===== config.mk =====
export PLATFORM = ihp-sg13g2
export DESIGN_NAME = conv_patch_scheduler_flat
export DESIGN_NICKNAME = d
export VERILOG_FILES = /design/src/rtl/conv_patch_scheduler_if.sv /design/src/rtl/conv_patch_scheduler.sv /design/src/flat_wrapper.sv
export SDC_FILE = /design/constraint.sdc
export NUM_CORES = 1
export LEC_CHECK = 0
export BUFFER_PORTS_ARGS = -buffer_cell sg13g2_buf_1
export CORE_UTILIZATION = 35
export CTS_BUF_LIST = sg13g2_buf_16
export DETAILED_ROUTE_END_ITERATION = 16
export GPL_TIMING_DRIVEN = 0
export PLACE_DENSITY = 0.65
export SYNTH_ARGS = -nofsm -noshare
export SYNTH_HDL_FRONTEND = slang
export SYNTH_SLANG_ARGS = --single-unit
export TNS_END_PERCENT = 30

===== constraint.sdc =====
create_clock -name clk -period 1.3 [get_ports clk]
set_input_delay 0.195 -clock clk [delete_from_list [all_inputs] [get_ports clk]]
set_output_delay 0.195 -clock clk [all_outputs]
set_load 0.005 [all_outputs]

===== src/rtl/conv_patch_scheduler_if.sv =====
// Bus between the convolution patch scheduler, its image column store and its datapath.
// The slave modport is the scheduler's view. The master modport is the environment's view.
interface conv_patch_scheduler_if;
    logic       start;
    logic [2:0] patch_size;
    logic       hold;
    logic       rd_en;
    logic [4:0] rd_x;
    logic [4:0] rd_y;
    logic [6:0] rd_data;
    logic [6:0] pixels;
    logic       pe_enable;
    logic       conv_enable;
    logic [4:0] win_x;
    logic [4:0] win_y;
    logic       busy;
    logic       done;
    logic       err;

    modport slave (
        input  start, patch_size, hold, rd_data,
        output rd_en, rd_x, rd_y, pixels, pe_enable, conv_enable, win_x, win_y, busy, done, err
    );

    modport master (
        output start, patch_size, hold, rd_data,
        input  rd_en, rd_x, rd_y, pixels, pe_enable, conv_enable, win_x, win_y, busy, done, err
    );
endinterface


===== src/rtl/conv_patch_scheduler.sv =====
// Scans an image column by column and emits P x P window compare strobes at stride 1.
// Define CONV_SCHED_STALL_EN to honour the consumer's hold input. Otherwise hold is ignored.
module conv_patch_scheduler #(
    parameter int unsigned IMG_W = 28,
    parameter int unsigned IMG_H = 28
) (
    input logic                   clk,
    input logic                   rst,
    conv_patch_scheduler_if.slave bus_io
);
    typedef enum logic [1:0] {StIdle, StRow, StFlush, StDone} state_e;

    localparam logic [4:0] LastCol = 5'(IMG_W - 1);
    localparam logic [4:0] FlushK  = 5'(IMG_W);
    localparam logic [4:0] ImgH    = 5'(IMG_H);

    state_e     state_q, state_d;
    logic [4:0] col_q, col_d;
    logic [4:0] row_q, row_d;
    logic [2:0] p_q, p_d;
    logic       pe_q, pe_d;
    logic       flush_q, flush_d;
    logic [4:0] k_q, k_d;
    logic [4:0] prow_q, prow_d;
    logic       done_q, done_d;
    logic       err_q, err_d;

    logic       stall;
    logic       legal;
    logic       last_row;
    logic       rd_en;
    logic       pe_out;
    logic       conv;
    logic [6:0] mask;
    logic [6:0] src;

`ifdef CONV_SCHED_STALL_EN
    // Column data lands one cycle after rd_en. If a stall hits that cycle, it is parked here.
    logic [6:0] skid_q, skid_d;
    logic       skid_v_q, skid_v_d;

    assign stall = bus_io.hold;
    assign src   = skid_v_q ? skid_q : bus_io.rd_data;

    always_comb begin
        skid_d   = skid_q;
        skid_v_d = skid_v_q;
        if (stall) begin
            if (pe_q && !flush_q && !skid_v_q) begin
                skid_d   = bus_io.rd_data;
                skid_v_d = 1'b1;
            end
        end else begin
            skid_v_d = 1'b0;
        end
    end

    always_ff @(posedge clk) begin
        if (rst) begin
            skid_q   <= 7'd0;
            skid_v_q <= 1'b0;
        end else begin
            skid_q   <= skid_d;
            skid_v_q <= skid_v_d;
        end
    end
`else
    logic unused_hold;
    assign unused_hold = bus_io.hold;
    assign stall       = 1'b0;
    assign src         = bus_io.rd_data;
`endif

    assign legal    = (bus_io.patch_size == 3'd3) || (bus_io.patch_size == 3'd5) ||
                      (bus_io.patch_size == 3'd7);
    assign last_row = (row_q == ImgH - {2'b00, p_q});
    assign mask     = 7'h7f >> (3'd7 - p_q);

    always_comb begin
        state_d = state_q;
        col_d   = col_q;
        row_d   = row_q;
        p_d     = p_q;
        pe_d    = pe_q;
        flush_d = flush_q;
        k_d     = k_q;
        prow_d  = prow_q;
        done_d  = 1'b0;
        err_d   = 1'b0;
        if (!stall) begin
            // The output stage follows the issue stage by one cycle.
            pe_d    = 1'b0;
            flush_d = 1'b0;
            k_d     = 5'd0;
            prow_d  = row_q;
            case (state_q)
                StIdle: begin
                    if (bus_io.start) begin
                        if (legal) begin
                            state_d = StRow;
                            p_d     = bus_io.patch_size;
                            col_d   = 5'd0;
                            row_d   = 5'd0;
                        end else begin
                            err_d = 1'b1;
                        end
                    end
                end
                StRow: begin
                    pe_d = 1'b1;
                    k_d  = col_q;
                    if (col_q == LastCol) begin
                        col_d   = 5'd0;
                        state_d = StFlush;
                    end else begin
                        col_d = col_q + 5'd1;
                    end
                end
                StFlush: begin
                    pe_d    = 1'b1;
                    flush_d = 1'b1;
                    k_d     = FlushK;
                    if (last_row) begin
                        state_d = StDone;
                    end else begin
                        row_d   = row_q + 5'd1;
                        state_d = StRow;
                    end
                end
                StDone: begin
                    state_d = StIdle;
                    done_d  = 1'b1;
                end
                default: state_d = StIdle;
            endcase
        end
    end

    always_ff @(posedge clk) begin
        if (rst) begin
            state_q <= StIdle;
            col_q   <= 5'd0;
            row_q   <= 5'd0;
            p_q     <= 3'd0;
            pe_q    <= 1'b0;
            flush_q <= 1'b0;
            k_q     <= 5'd0;
            prow_q  <= 5'd0;
            done_q  <= 1'b0;
            err_q   <= 1'b0;
        end else begin
            state_q <= state_d;
            col_q   <= col_d;
            row_q   <= row_d;
            p_q     <= p_d;
            pe_q    <= pe_d;
            flush_q <= flush_d;
            k_q     <= k_d;
            prow_q  <= prow_d;
            done_q  <= done_d;
            err_q   <= err_d;
        end
    end

    assign rd_en  = (state_q == StRow) && !stall;
    assign pe_out = pe_q && !stall;
    assign conv   = pe_out && (k_q >= {2'b00, p_q});

    assign bus_io.rd_en       = rd_en;
    assign bus_io.rd_x        = rd_en ? col_q : 5'd0;
    assign bus_io.rd_y        = rd_en ? row_q : 5'd0;
    assign bus_io.pe_enable   = pe_out;
    assign bus_io.pixels      = (pe_out && !flush_q) ? (src & mask) : 7'd0;
    assign bus_io.conv_enable = conv;
    assign bus_io.win_x       = conv ? (k_q - {2'b00, p_q}) : 5'd0;
    assign bus_io.win_y       = conv ? prow_q : 5'd0;
    assign bus_io.busy        = (state_q != StIdle);
    assign bus_io.done        = done_q;
    assign bus_io.err         = err_q;
endmodule

===== src/flat_wrapper.sv =====
// flat-port wrapper written by rule: the top's interface ports become plain ports
module conv_patch_scheduler_flat 
#(
    parameter int unsigned IMG_W = 28,
    parameter int unsigned IMG_H = 28
)
  (clk, rst, bus_io_start, bus_io_patch_size, bus_io_hold, bus_io_rd_data, bus_io_rd_en, bus_io_rd_x, bus_io_rd_y, bus_io_pixels, bus_io_pe_enable, bus_io_conv_enable, bus_io_win_x, bus_io_win_y, bus_io_busy, bus_io_done, bus_io_err);
  conv_patch_scheduler_if bus_io_i ();
  input logic clk;
  input logic rst;
  input wire logic [$bits(bus_io_i.start)-1:0] bus_io_start;
  input wire logic [$bits(bus_io_i.patch_size)-1:0] bus_io_patch_size;
  input wire logic [$bits(bus_io_i.hold)-1:0] bus_io_hold;
  input wire logic [$bits(bus_io_i.rd_data)-1:0] bus_io_rd_data;
  output wire logic [$bits(bus_io_i.rd_en)-1:0] bus_io_rd_en;
  output wire logic [$bits(bus_io_i.rd_x)-1:0] bus_io_rd_x;
  output wire logic [$bits(bus_io_i.rd_y)-1:0] bus_io_rd_y;
  output wire logic [$bits(bus_io_i.pixels)-1:0] bus_io_pixels;
  output wire logic [$bits(bus_io_i.pe_enable)-1:0] bus_io_pe_enable;
  output wire logic [$bits(bus_io_i.conv_enable)-1:0] bus_io_conv_enable;
  output wire logic [$bits(bus_io_i.win_x)-1:0] bus_io_win_x;
  output wire logic [$bits(bus_io_i.win_y)-1:0] bus_io_win_y;
  output wire logic [$bits(bus_io_i.busy)-1:0] bus_io_busy;
  output wire logic [$bits(bus_io_i.done)-1:0] bus_io_done;
  output wire logic [$bits(bus_io_i.err)-1:0] bus_io_err;
  assign bus_io_i.start = bus_io_start;
  assign bus_io_i.patch_size = bus_io_patch_size;
  assign bus_io_i.hold = bus_io_hold;
  assign bus_io_i.rd_data = bus_io_rd_data;
  assign bus_io_rd_en = bus_io_i.rd_en;
  assign bus_io_rd_x = bus_io_i.rd_x;
  assign bus_io_rd_y = bus_io_i.rd_y;
  assign bus_io_pixels = bus_io_i.pixels;
  assign bus_io_pe_enable = bus_io_i.pe_enable;
  assign bus_io_conv_enable = bus_io_i.conv_enable;
  assign bus_io_win_x = bus_io_i.win_x;
  assign bus_io_win_y = bus_io_i.win_y;
  assign bus_io_busy = bus_io_i.busy;
  assign bus_io_done = bus_io_i.done;
  assign bus_io_err = bus_io_i.err;
  conv_patch_scheduler #(.IMG_W(IMG_W), .IMG_H(IMG_H)) u_core (.clk(clk), .rst(rst), .bus_io(bus_io_i));
endmodule

===== ihp-sg13g2_excerpts/config.mk =====
# Some lines of ihp-sg13g2/config.mk
# A value set with ?= is a default, which the design's own settings replace.
export DONT_USE_CELLS += \
sg13g2_lgcp_1 \
sg13g2_sighold \
sg13g2_slgcp_1 \
sg13g2_dfrbp_2
export CORE_MARGIN ?= 17.5
export PLACE_DENSITY ?= 0.65
export MIN_ROUTING_LAYER    ?= Metal2
export MAX_ROUTING_LAYER    ?= Metal5

===== ihp-sg13g2_excerpts/tech.lef =====
# Some lines of ihp-sg13g2/lef/sg13g2_tech.lef
LAYER Metal2
  TYPE ROUTING ;
  DIRECTION VERTICAL ;
  PITCH 0.48 ;
  WIDTH 0.20 ;
END Metal2
LAYER Metal3
  TYPE ROUTING ;
  DIRECTION HORIZONTAL ;
  PITCH 0.42 ;
  WIDTH 0.20 ;
END Metal3
LAYER Metal4
  TYPE ROUTING ;
  DIRECTION VERTICAL ;
  PITCH 0.48 ;
  WIDTH 0.20 ;
END Metal4
LAYER Metal5
  TYPE ROUTING ;
  DIRECTION HORIZONTAL ;
  PITCH 0.42 ;
  WIDTH 0.20 ;
END Metal5
# Some lines of ihp-sg13g2/lef/sg13g2_stdcell.lef
SITE CoreSite
  CLASS CORE ;
  SIZE 0.48 BY 3.78 ;
END CoreSite

===== ihp-sg13g2_excerpts/setRC.tcl =====
# Some lines of ihp-sg13g2/setRC.tcl
# kohm/um and pF/um, for estimates until the routed wires are extracted.
set_layer_rc -layer Metal2 -resistance 2.53519E-03 -capacitance 1.69121E-04
set_layer_rc -layer Metal3 -resistance 1.54329E-03 -capacitance 1.82832E-04
set_layer_rc -layer Metal4 -resistance 6.31424E-04 -capacitance 1.66454E-04
set_layer_rc -layer Metal5 -resistance 6.84051E-04 -capacitance 8.57431E-05
set_wire_rc -signal -resistance 2.07259E-03 -capacitance 1.73072E-04
set_wire_rc -clock -resistance 2.48603E-03 -capacitance 1.44812E-04

===== ihp-sg13g2_excerpts/cells.lib =====
/* Excerpt of the cell library that the flow read, with its values unchanged. Cells: for some kinds
   of gate, the type with the most total area after synthesis of the first run. It also covers part
   of the worst setup path after synthesis of the first run. Some of that path's arcs have their
   delay table, with only the index points near the path's slews and loads. Of an arc's conditions,
   only those that set its delay on the path are kept. Other cells, attributes and tables are
   omitted. */
/* ihp-sg13g2/lib/sg13g2_stdcell_typ_1p20V_25C.lib */
library (sg13g2_stdcell_typ_1p20V_25C) {
  delay_model : table_lookup;
  capacitive_load_unit (1,pf);
  leakage_power_unit : "1pW";
  time_unit : "1ns";
  voltage_unit : "1V";
  nom_temperature : 25;
  nom_voltage : 1.2;
  operating_conditions (sg13g2_stdcell_typ_1p20V_25C) {
    process : 1;
    temperature : 25;
    voltage : 1.2;
  }
  lu_table_template (TIMING_DELAY_7x7ds1) {
    variable_1 : input_net_transition;
    variable_2 : total_output_net_capacitance;
  }
  cell (sg13g2_a21oi_1) {
    area : 9.072;
    pin (Y) {
      direction : "output";
      function : "!((A1*A2)+B1)";
      timing () {
        related_pin : "B1";
        timing_sense : negative_unate;
        timing_type : combinational;
        when : "(A1 * !A2)";
        cell_rise (TIMING_DELAY_7x7ds1) {
          index_1 ("0.0186, 0.0966");
          index_2 ("0.001, 0.0234");
          values ( \
            "0.0442518, 0.177882", \
            "0.0714742, 0.213119" \
          );
        }
      }
    }
    pin (A1) {
      direction : "input";
      capacitance : 0.00301392;
    }
    pin (A2) {
      direction : "input";
      capacitance : 0.00304949;
    }
    pin (B1) {
      direction : "input";
      capacitance : 0.00287829;
    }
  }
  cell (sg13g2_buf_2) {
    area : 9.072;
    pin (X) {
      direction : "output";
      function : "A";
      timing () {
        related_pin : "A";
        timing_sense : positive_unate;
        timing_type : combinational;
        cell_rise (TIMING_DELAY_7x7ds1) {
          index_1 ("0.0186, 0.0966");
          index_2 ("0.001, 0.0468, 0.078");
          values ( \
            "0.0560683, 0.126202, 0.169967", \
            "0.0935084, 0.164723, 0.20844" \
          );
        }
      }
    }
    pin (A) {
      direction : "input";
      capacitance : 0.00261926;
    }
  }
  cell (sg13g2_dfrbpq_1) {
    area : 48.9888;
    cell_leakage_power : 510.516;
    pin (Q) {
      direction : "output";
      function : "IQ";
      timing () {
        related_pin : "CLK";
        timing_sense : non_unate;
        timing_type : rising_edge;
        cell_rise (TIMING_DELAY_7x7ds1) {
          index_1 ("0.0186, 0.0966");
          index_2 ("0.001, 0.0234, 0.039");
          values ( \
            "0.156312, 0.221556, 0.264872", \
            "0.193883, 0.259702, 0.303134" \
          );
        }
      }
    }
    pin (CLK) {
      direction : "input";
      capacitance : 0.00276968;
    }
    pin (D) {
      direction : "input";
      capacitance : 0.00141962;
    }
    pin (RESET_B) {
      direction : "input";
      capacitance : 0.00508666;
    }
    ff (IQ,IQN) {
      clear : "RESET_B'";
      clocked_on : "CLK";
      next_state : "D";
    }
  }
  cell (sg13g2_nor2_1) {
    area : 7.2576;
    cell_leakage_power : 82.9235;
    pin (Y) {
      direction : "output";
      function : "!(A+B)";
    }
    pin (A) {
      direction : "input";
      capacitance : 0.00304068;
    }
    pin (B) {
      direction : "input";
      capacitance : 0.00291906;
    }
  }
  cell (sg13g2_nor4_2) {
    area : 21.7728;
    pin (Y) {
      direction : "output";
      function : "!(A+B+C+D)";
      timing () {
        related_pin : "D";
        timing_sense : negative_unate;
        timing_type : combinational;
        cell_rise (TIMING_DELAY_7x7ds1) {
          index_1 ("0.0186, 0.0966, 0.174");
          index_2 ("0.001, 0.0468, 0.078");
          values ( \
            "0.0622659, 0.339914, 0.524625", \
            "0.0865372, 0.365531, 0.550956", \
            "0.10441, 0.392836, 0.578081" \
          );
        }
      }
    }
    pin (A) {
      direction : "input";
      capacitance : 0.00575888;
    }
    pin (B) {
      direction : "input";
      capacitance : 0.00571716;
    }
    pin (C) {
      direction : "input";
      capacitance : 0.00567206;
    }
    pin (D) {
      direction : "input";
      capacitance : 0.00553397;
    }
  }
  cell (sg13g2_o21ai_1) {
    area : 9.072;
    cell_leakage_power : 126.64;
    pin (Y) {
      direction : "output";
      function : "!((A1+A2)*B1)";
    }
    pin (A1) {
      direction : "input";
      capacitance : 0.00337155;
    }
    pin (A2) {
      direction : "input";
      capacitance : 0.0033406;
    }
    pin (B1) {
      direction : "input";
      capacitance : 0.00320963;
    }
  }
}

## Cells and area after synthesis of the first run, for the excerpt's cell types

Cells by type:

| library cell | number | area of all instances (µm²) |
|---|---|---|
| dfrbpq_1 | 29 | 1420.7 |
| nor2_1 | 30 | 217.7 |
| o21ai_1 | 19 | 172.4 |
| a21oi_1 | 18 | 163.3 |
| nor4_2 | 1 | 21.8 |
| buf_2 | 1 | 9.1 |
| types not in the excerpt (29) | 113 | 1097.7 |
| all cells | 211 | 3102.6 |

## Slew, load and delay along the worst setup path after synthesis of the first run

No wires, ideal clock.

- Path kind: flip-flop to output port
- Launch clock arrival: 0.0000 ns

Arcs:

| library cell | arc | edge in and out | input slew (ns) | load capacitance (pF) | arc delay (ns) | output arrival (ns) |
|---|---|---|---|---|---|---|
| dfrbpq_1 | CLK to Q | rise to rise | 0.0000 | 0.0114 | 0.1774 | 0.1774 |
| buf_2 | A to X | rise to rise | 0.0569 | 0.0316 | 0.1216 | 0.2991 |
| inv_1 | A to Y | rise to fall | 0.0752 | 0.0028 | 0.0400 | 0.3391 |
| a21oi_1 | B1 to Y | fall to rise | 0.0262 | 0.0087 | 0.0933 | 0.4324 |
| nor3_2 | C to Y | rise to fall | 0.1004 | 0.0136 | 0.0657 | 0.4981 |
| nor4_2 | D to Y | fall to rise | 0.0495 | 0.0269 | 0.2293 | 0.7274 |
| nor3_1 | B to Y | rise to fall | 0.2842 | 0.0050 | 0.1060 | 0.8334 |

- Arrival time: 0.8334 ns
- Required time: 1.1050 ns
- Slack: 0.2716 ns

==> results.json, run 1 <==
{
  "drt_iter0_markers": 75,
  "ys_top_cells_by_count": "nor2_1 (30), dfrbpq_1 (29), inv_1 (22)",
  "min_to": "u_core.p_q[2]",
  "die_w_um": 129.2,
  "reg2reg_from": "u_core.row_q[0]",
  "synth_seq_area_share_pct": 45.79,
  "antenna_found_initial": 0,
  "crit_arrival_ns": 1.02,
  "track_usage_pct": 5.513,
  "p_leak_nw": 282.1,
  "reg2reg_depth": 8,
  "dr.pass1.iters": 4,
  "cts_made_buffers": 9,
  "crit_chain": "nand2b_2 > nor2_2 > nor3_2 > nor4_2 > buf_8 > nor3_2 > buf_2",
  "hpwl_um": 4978,
  "gp_congestion": 0.4835,
  "yosys_warnings": 1,
  "h-tree-depth": 3,
  "finalSetupViolCount": 0,
  "crit_slowest_cell": "dfrbpq_2",
  "tightest_slew_ns": 0.2100,
  "ios": 47,
  "cp_max_fo": 8,
  "maxCapViolCount": 0,
  "r2r_end": "u_core.row_q[3]",
  "io_buffer_count": 45,
  "initial_core_util_pct": 36.54,
  "coreArea_mm2": 0.008491,
  "finalPower_mw": 2.836,
  "tritoncts": "done",
  "p_seq_share_pct": 44.4,
  "cp-start-kind": "register",
  "critPathKind": "register to output pin",
  "report.final.slew_viol_count": 0,
  "power.internal_mw": 2.344,
  "layout-drive-gt1-share_pct": 13.52,
  "path_clk_slew_ns": 0.02,
  "drcViolationCount": 0,
  "synth_area_per_cell_um2": 14.70,
  "synth_top_cells_by_area": "dfrbpq_1 (46%), nor2_1 (7.0%), o21ai_1 (5.6%), a21oi_1 (5.3%), nor3_1 (5.0%)",
  "rows": 24,
  "ys_ff_latch": 29,
  "vias": 1610,
  "finalClockSkew_ns": 0.002733,
  "synth.most_common_cell": "nor2_1",
  "antenna-diode-count": 0,
  "overflow": 0,
  "synth_top_area_share_pct": 45.79,
  "grt_pass1_vias": 1660,
  "fin_setup_tns_ns": 0,
  "grt_pass1_wl_um": 10050,
  "synth_area_mm2": 0.003103,
  "cts_hold_buf": 0,
  "p_clk_share_pct": 47.8,
  "die_y_um": 129.2,
  "nNetsFinal": 331,
  "hold_viol_final": 0,
  "grt_max_degree": 9,
  "p_sw_uw": 492.1,
  "cp_common_cell": "nor3_2",
  "endpoint_kind": "output pin",
  "powerDensity_mw_per_mm2": 653.3,
  "wl_per_cell_um": 20.01,
  "ant_nets": 0,
  "fmax_mhz": 825.0,
  "finalWorstSetupSlack_ns": 0.08795,
  "clock_sinks": 29,
  "die_area_mm2": 0.01668,
  "synth_top_area_cell": "dfrbpq_1",
  "reg2reg_slack_ns": 0.10,
  "synth_flop_cell": "dfrbpq_1",
  "status": "finished clean",
  "cp.required_ns": 1.11,
  "dpl_worst_slack_ns": -0.1540,
  "hp-class": "input pin to register",
  "nWellTaps": 0,
  "cts_buffer_depth": 2,
  "hold_depth": 3,
  "min_from": "bus_io_patch_size[2]",
  "p_sw_share_pct": 17.35,
  "worst_skew_pair.late_latency_ns": 0.16,
  "max_slew_margin_pct": 91.63,
  "vias_per_cell": 5.063,
  "min_period_over_period_pct": 93.23,
  "routed_wl_um": 6362,
  "critPathMaxStageDelay_ns": 0.18,
  "fanout_violations": 0,
  "synthCells": 211,
  "irDropWorstVdd_mv": 5.618,
  "cts-root-buf": "buf_16",
  "area_delta_synth_final_pct": 39.94,
  "yosysUniqueCellTypes": 35,
  "share_comb_of_total_power_pct": 7.8,
  "post-route-min-period_ns": 1.212
}
## cell type report
type | instances | area (µm²)
plain buffers | 7 | 90.72
clock buffers | 9 | 408.2
clock inverters | 3 | 16.33
fillers | 509 | 4150
inverters | 23 | 134.3
multi-input cells | 149 | 1481
flip-flops and latches | 29 | 1426
tie cells | 29 | 210.5
repair buffers | 69 | 575.2
## routing by layer
layer   share of wire [%]  wire, µm  vias up  global-route usage (%)
Metal1                  -         -      913                       -
Metal2                 58      3663      691                   14.91
Metal3                 42      2661        6                   7.981
Metal4               0.58        37        0                       0
Metal5                  0         0        -                       0
## critical path: cells and delay by family, from the launching register on
kind	cells	cell delay, ns
flip-flops	1	0.18
buffers and inverters	2	0.23
AND/OR/NAND/NOR	5	0.45
## kinds of logic (layout without fill, tap and decap cells)
| family | count (synthesis) | after routing | synth area share (%) |
|---|---|---|---|
| compound gates | 44 | 44 | 13.80 |
| xor+xnor | 6 | 6 | 2.807 |
| buf+inv | 32 | 111 | 8.070 |
| flops | 29 | 29 | 45.79 |
| mux | 1 | 1 | 0.6433 |
| other cells | 1 | 29 | 0.2339 |
| simple gates | 98 | 98 | 28.66 |
## repair_timing
action                                  in CTS  in global routing
endpoints found under the setup margin      19                 21
gates resized for setup                     28                  5
setup buffers                                9                  6
pin swaps                                    8                  5
## stage by stage
stage / hold WS, ns / utilization (%) / std cells / cell area [µm²]
after floorplan: 0.2569 / - / 239 / 3306
after global placement: 0.3264 / 42.78 / 284 / 3632
after detailed placement: 0.3251 / 43.63 / 294 / 3705
after CTS: 0.2120 / 51.00 / 314 / 4331
after global routing: 0.2249 / 51.13 / 318 / 4342
final: 0.2221 / 51.13 / 318 / 4342
## power by group through the flow
stage	combinational [mW]	sequential [mW]	clock (mW)
6_report	0.222	1.26	1.36
5_1_grt	0.250	1.26	1.42
4_1_cts	0.225	1.26	1.38
3_5_place_dp	0.191	1.26	0
3_3_place_gp	0.177	1.26	0
2_1_floorplan	0.129	1.26	0
## placed cells by master (no fill, tap or decap), types with 2 or more instances in the layout
cell,count
nor3_2,7
or2_1,5
nor4_1,3
nand2_1,6
nand4_1,2
a21oi_1,17
nand2b_1,7
nand3_1,3
nor2b_1,4
o21ai_1,19
a21o_1,3
a221oi_1,3
and2_1,10
inv_2,2
nor3_1,11
nor2_1,28
dfrbpq_1,26
buf_1,63
buf_16,10
and3_1,3
xnor2_1,4
buf_8,3
buf_2,7
dfrbpq_2,3
xor2_1,2
inv_1,23
nor2_2,2
tiehi,29
buf_4,2
## registers in the layout, indices dropped and copies added, names as in the netlist, 2 cells and up
name            flops
u_core.col_q        5
u_core.k_q          5
u_core.prow_q       5
u_core.row_q        5
u_core.p_q          3
u_core.state_q      2
## how the worst max path moves through the flow
| stage | endpoint | slack (ns) | startpoint |
|---|---|---|---|
| after global placement | bus_io_win_x[2] | -0.004 | u_core.p_q[1] |
| after detailed placement | bus_io_win_x[1] | -0.15 | u_core.p_q[0] |
| after global routing | bus_io_win_y[2] | -0.002 | u_core.k_q[0] |
| after CTS | bus_io_win_y[2] | -0.005 | u_core.p_q[1] |
| final | bus_io_win_y[2] | 0.09 | u_core.k_q[0] |
| after floorplan | bus_io_win_x[0] | 0.27 | u_core.p_q[1] |
Note: power is estimated with default switching activity, not from simulation.
==> run 2: changes to the inputs <==
--- a/config.mk
+++ b/config.mk
@@ -6,11 +6,11 @@
 export NUM_CORES = 1
 export LEC_CHECK = 0
 export BUFFER_PORTS_ARGS = -buffer_cell sg13g2_buf_1
-export CORE_UTILIZATION = 35
+export CORE_UTILIZATION = 45
 export CTS_BUF_LIST = sg13g2_buf_16
 export DETAILED_ROUTE_END_ITERATION = 16
 export GPL_TIMING_DRIVEN = 0
-export PLACE_DENSITY = 0.65
+export PLACE_DENSITY = 0.78
 export SYNTH_ARGS = -nofsm -noshare
 export SYNTH_HDL_FRONTEND = slang
 export SYNTH_SLANG_ARGS = --single-unit
==> results.json, run 2 (synthesis gave the netlist of run 1 again) <==
{
  "cts_made_buffers": 9,
  "die_area_mm2": 0.01393,
  "h-tree-depth": 3,
  "cts_buffer_depth": 2,
  "report.final.slew_viol_count": 0,
  "cts_hold_buf": 0,
  "status": "finished clean",
  "endpoint_kind": "output pin",
  "die_y_um": 118.0,
  "antenna_found_initial": 0,
  "tightest_slew_ns": 0.2134,
  "dr.pass1.iters": 4,
  "grt_max_degree": 9,
  "finalWorstSetupSlack_ns": 0.03745,
  "cp.required_ns": 1.11,
  "grt_pass1_vias": 1656,
  "finalClockSkew_ns": 0.001861,
  "critPathKind": "register to output pin",
  "drt_iter0_markers": 104,
  "gp_congestion": 0.4814,
  "max_slew_margin_pct": 91.49,
  "cts-root-buf": "buf_16",
  "powerDensity_mw_per_mm2": 650.7,
  "path_clk_slew_ns": 0.02,
  "mostFrequentLayoutCells": "buf_1 (58), tiehi (29), nor2_1 (28), dfrbpq_1 (26), inv_1 (23)",
  "layout-drive-gt1-share_pct": 14.24,
  "vias_per_cell": 5.370,
  "track_usage_pct": 6.756,
  "fanout_violations": 0,
  "fin_setup_tns_ns": 0,
  "cp_max_fo": 3,
  "worst_skew_pair.late_latency_ns": 0.16,
  "dpl_worst_slack_ns": -0.1094,
  "die_w_um": 118.0,
  "irDropWorstVdd_mv": 5.243,
  "antenna-diode-count": 0,
  "finalSetupViolCount": 0,
  "ios": 47,
  "nWellTaps": 0,
  "p_leak_nw": 163.3,
  "wl_per_cell_um": 20.41,
  "rsz0062_at_grt": "yes",
  "hpwl_um": 4784,
  "cp-start-kind": "register",
  "overflow": 0,
  "coreArea_mm2": 0.006554,
  "area_delta_synth_final_pct": 40.12,
  "maxCapViolCount": 0,
  "clock_sinks": 29,
  "initial_core_util_pct": 47.34,
  "final_common_cell": "buf_1",
  "tritoncts": "done",
  "wl_metal4_um": 167,
  "post-route-min-period_ns": 1.263,
  "hold_viol_final": 0,
  "fmax_mhz": 792.0,
  "grt_pass1_wl_um": 10400,
  "wl_metal2_um": 3613,
  "drcViolationCount": 0,
  "hp-class": "input pin to register",
  "min_period_over_period_pct": 97.12,
  "wl_metal3_um": 2668,
  "nNetsFinal": 329,
  "io_buffer_count": 45,
  "crit_arrival_ns": 1.07,
  "rows": 21,
  "ant_nets": 0,
  "routed_wl_um": 6449,
  "vias": 1697
}
[run 2: changes by cell type in the layout (fill, tap and decap cells not counted), sizes merged]
cell / before / now
buf: 85 / 83
[run 2: cell type report]
type / count / area [µm²]
timing repair buffer: 66 / 557.0
sequential: 29 / 1426
buffer: 8 / 114.3
inverter: 23 / 141.5
clock buffer: 9 / 408.2
clock inverter: 3 / 16.33
multi-input combinational: 149 / 1473
tie: 29 / 210.5
fill: 346 / 2206
[run 2: critical path, stage by stage (launching register included)]
cell,delay (ns)
dfrbpq_2,0.19
buf_8,0.08
buf_16,0.07
inv_8,0.02
a21oi_2,0.07
nor3_2,0.06
buf_1,0.09
or4_1,0.16
a21oi_1,0.07
buf_2,0.10
[run 2: final timing paths]
kind,from,to,slack [ns],depth (start not counted)
worst max-delay path,u_core.p_q[1],bus_io_win_x[3],0.04,9
worst min-delay path,bus_io_patch_size[2],u_core.p_q[2],0.23,3
worst max register to register,u_core.row_q[1],u_core.row_q[4],0.06,7
worst min register to register,u_core.row_q[4],u_core.prow_q[4],0.33,1
[run 2: what timing repair did]
| action | CTS | global route |
|---|---|---|
| setup endpoints to repair | 21 | 19 |
| gates cloned | 0 | 0 |
| setup buffers | 10 | 5 |
| pin swaps | 3 | 8 |
| resized for setup | 23 | 12 |
[run 2: routing by layer]
metal   global-route usage, %  vias up  share of wire, %
Metal1                      -      914                 -
Metal2                  18.76      750                56
Metal3                  9.460       33                41
Metal4                      0        0               2.6
Metal5                      0        -                 0
[run 2: power by group]
part	switching, mW	internal, mW	total [mW]
Combinational	0.132	0.0915	0.224
Sequential	0.0144	1.24	1.26
Clock	0.338	1.01	1.35
[run 2: stage by stage]
step           cells  total power [mW]  instance area, µm²  utilization (%)  hold WS (ns)
3_3_place_gp     284             1.437                3632            55.43        0.3258
5_1_grt          316             2.919                4347            66.33        0.2190
6_report         316             2.829                4347            66.33        0.2252
4_1_cts          315             2.836                4309            65.75        0.2128
2_1_floorplan    239             1.391                3306                -        0.2569
3_5_place_dp     294             1.452                3705            56.53        0.3291
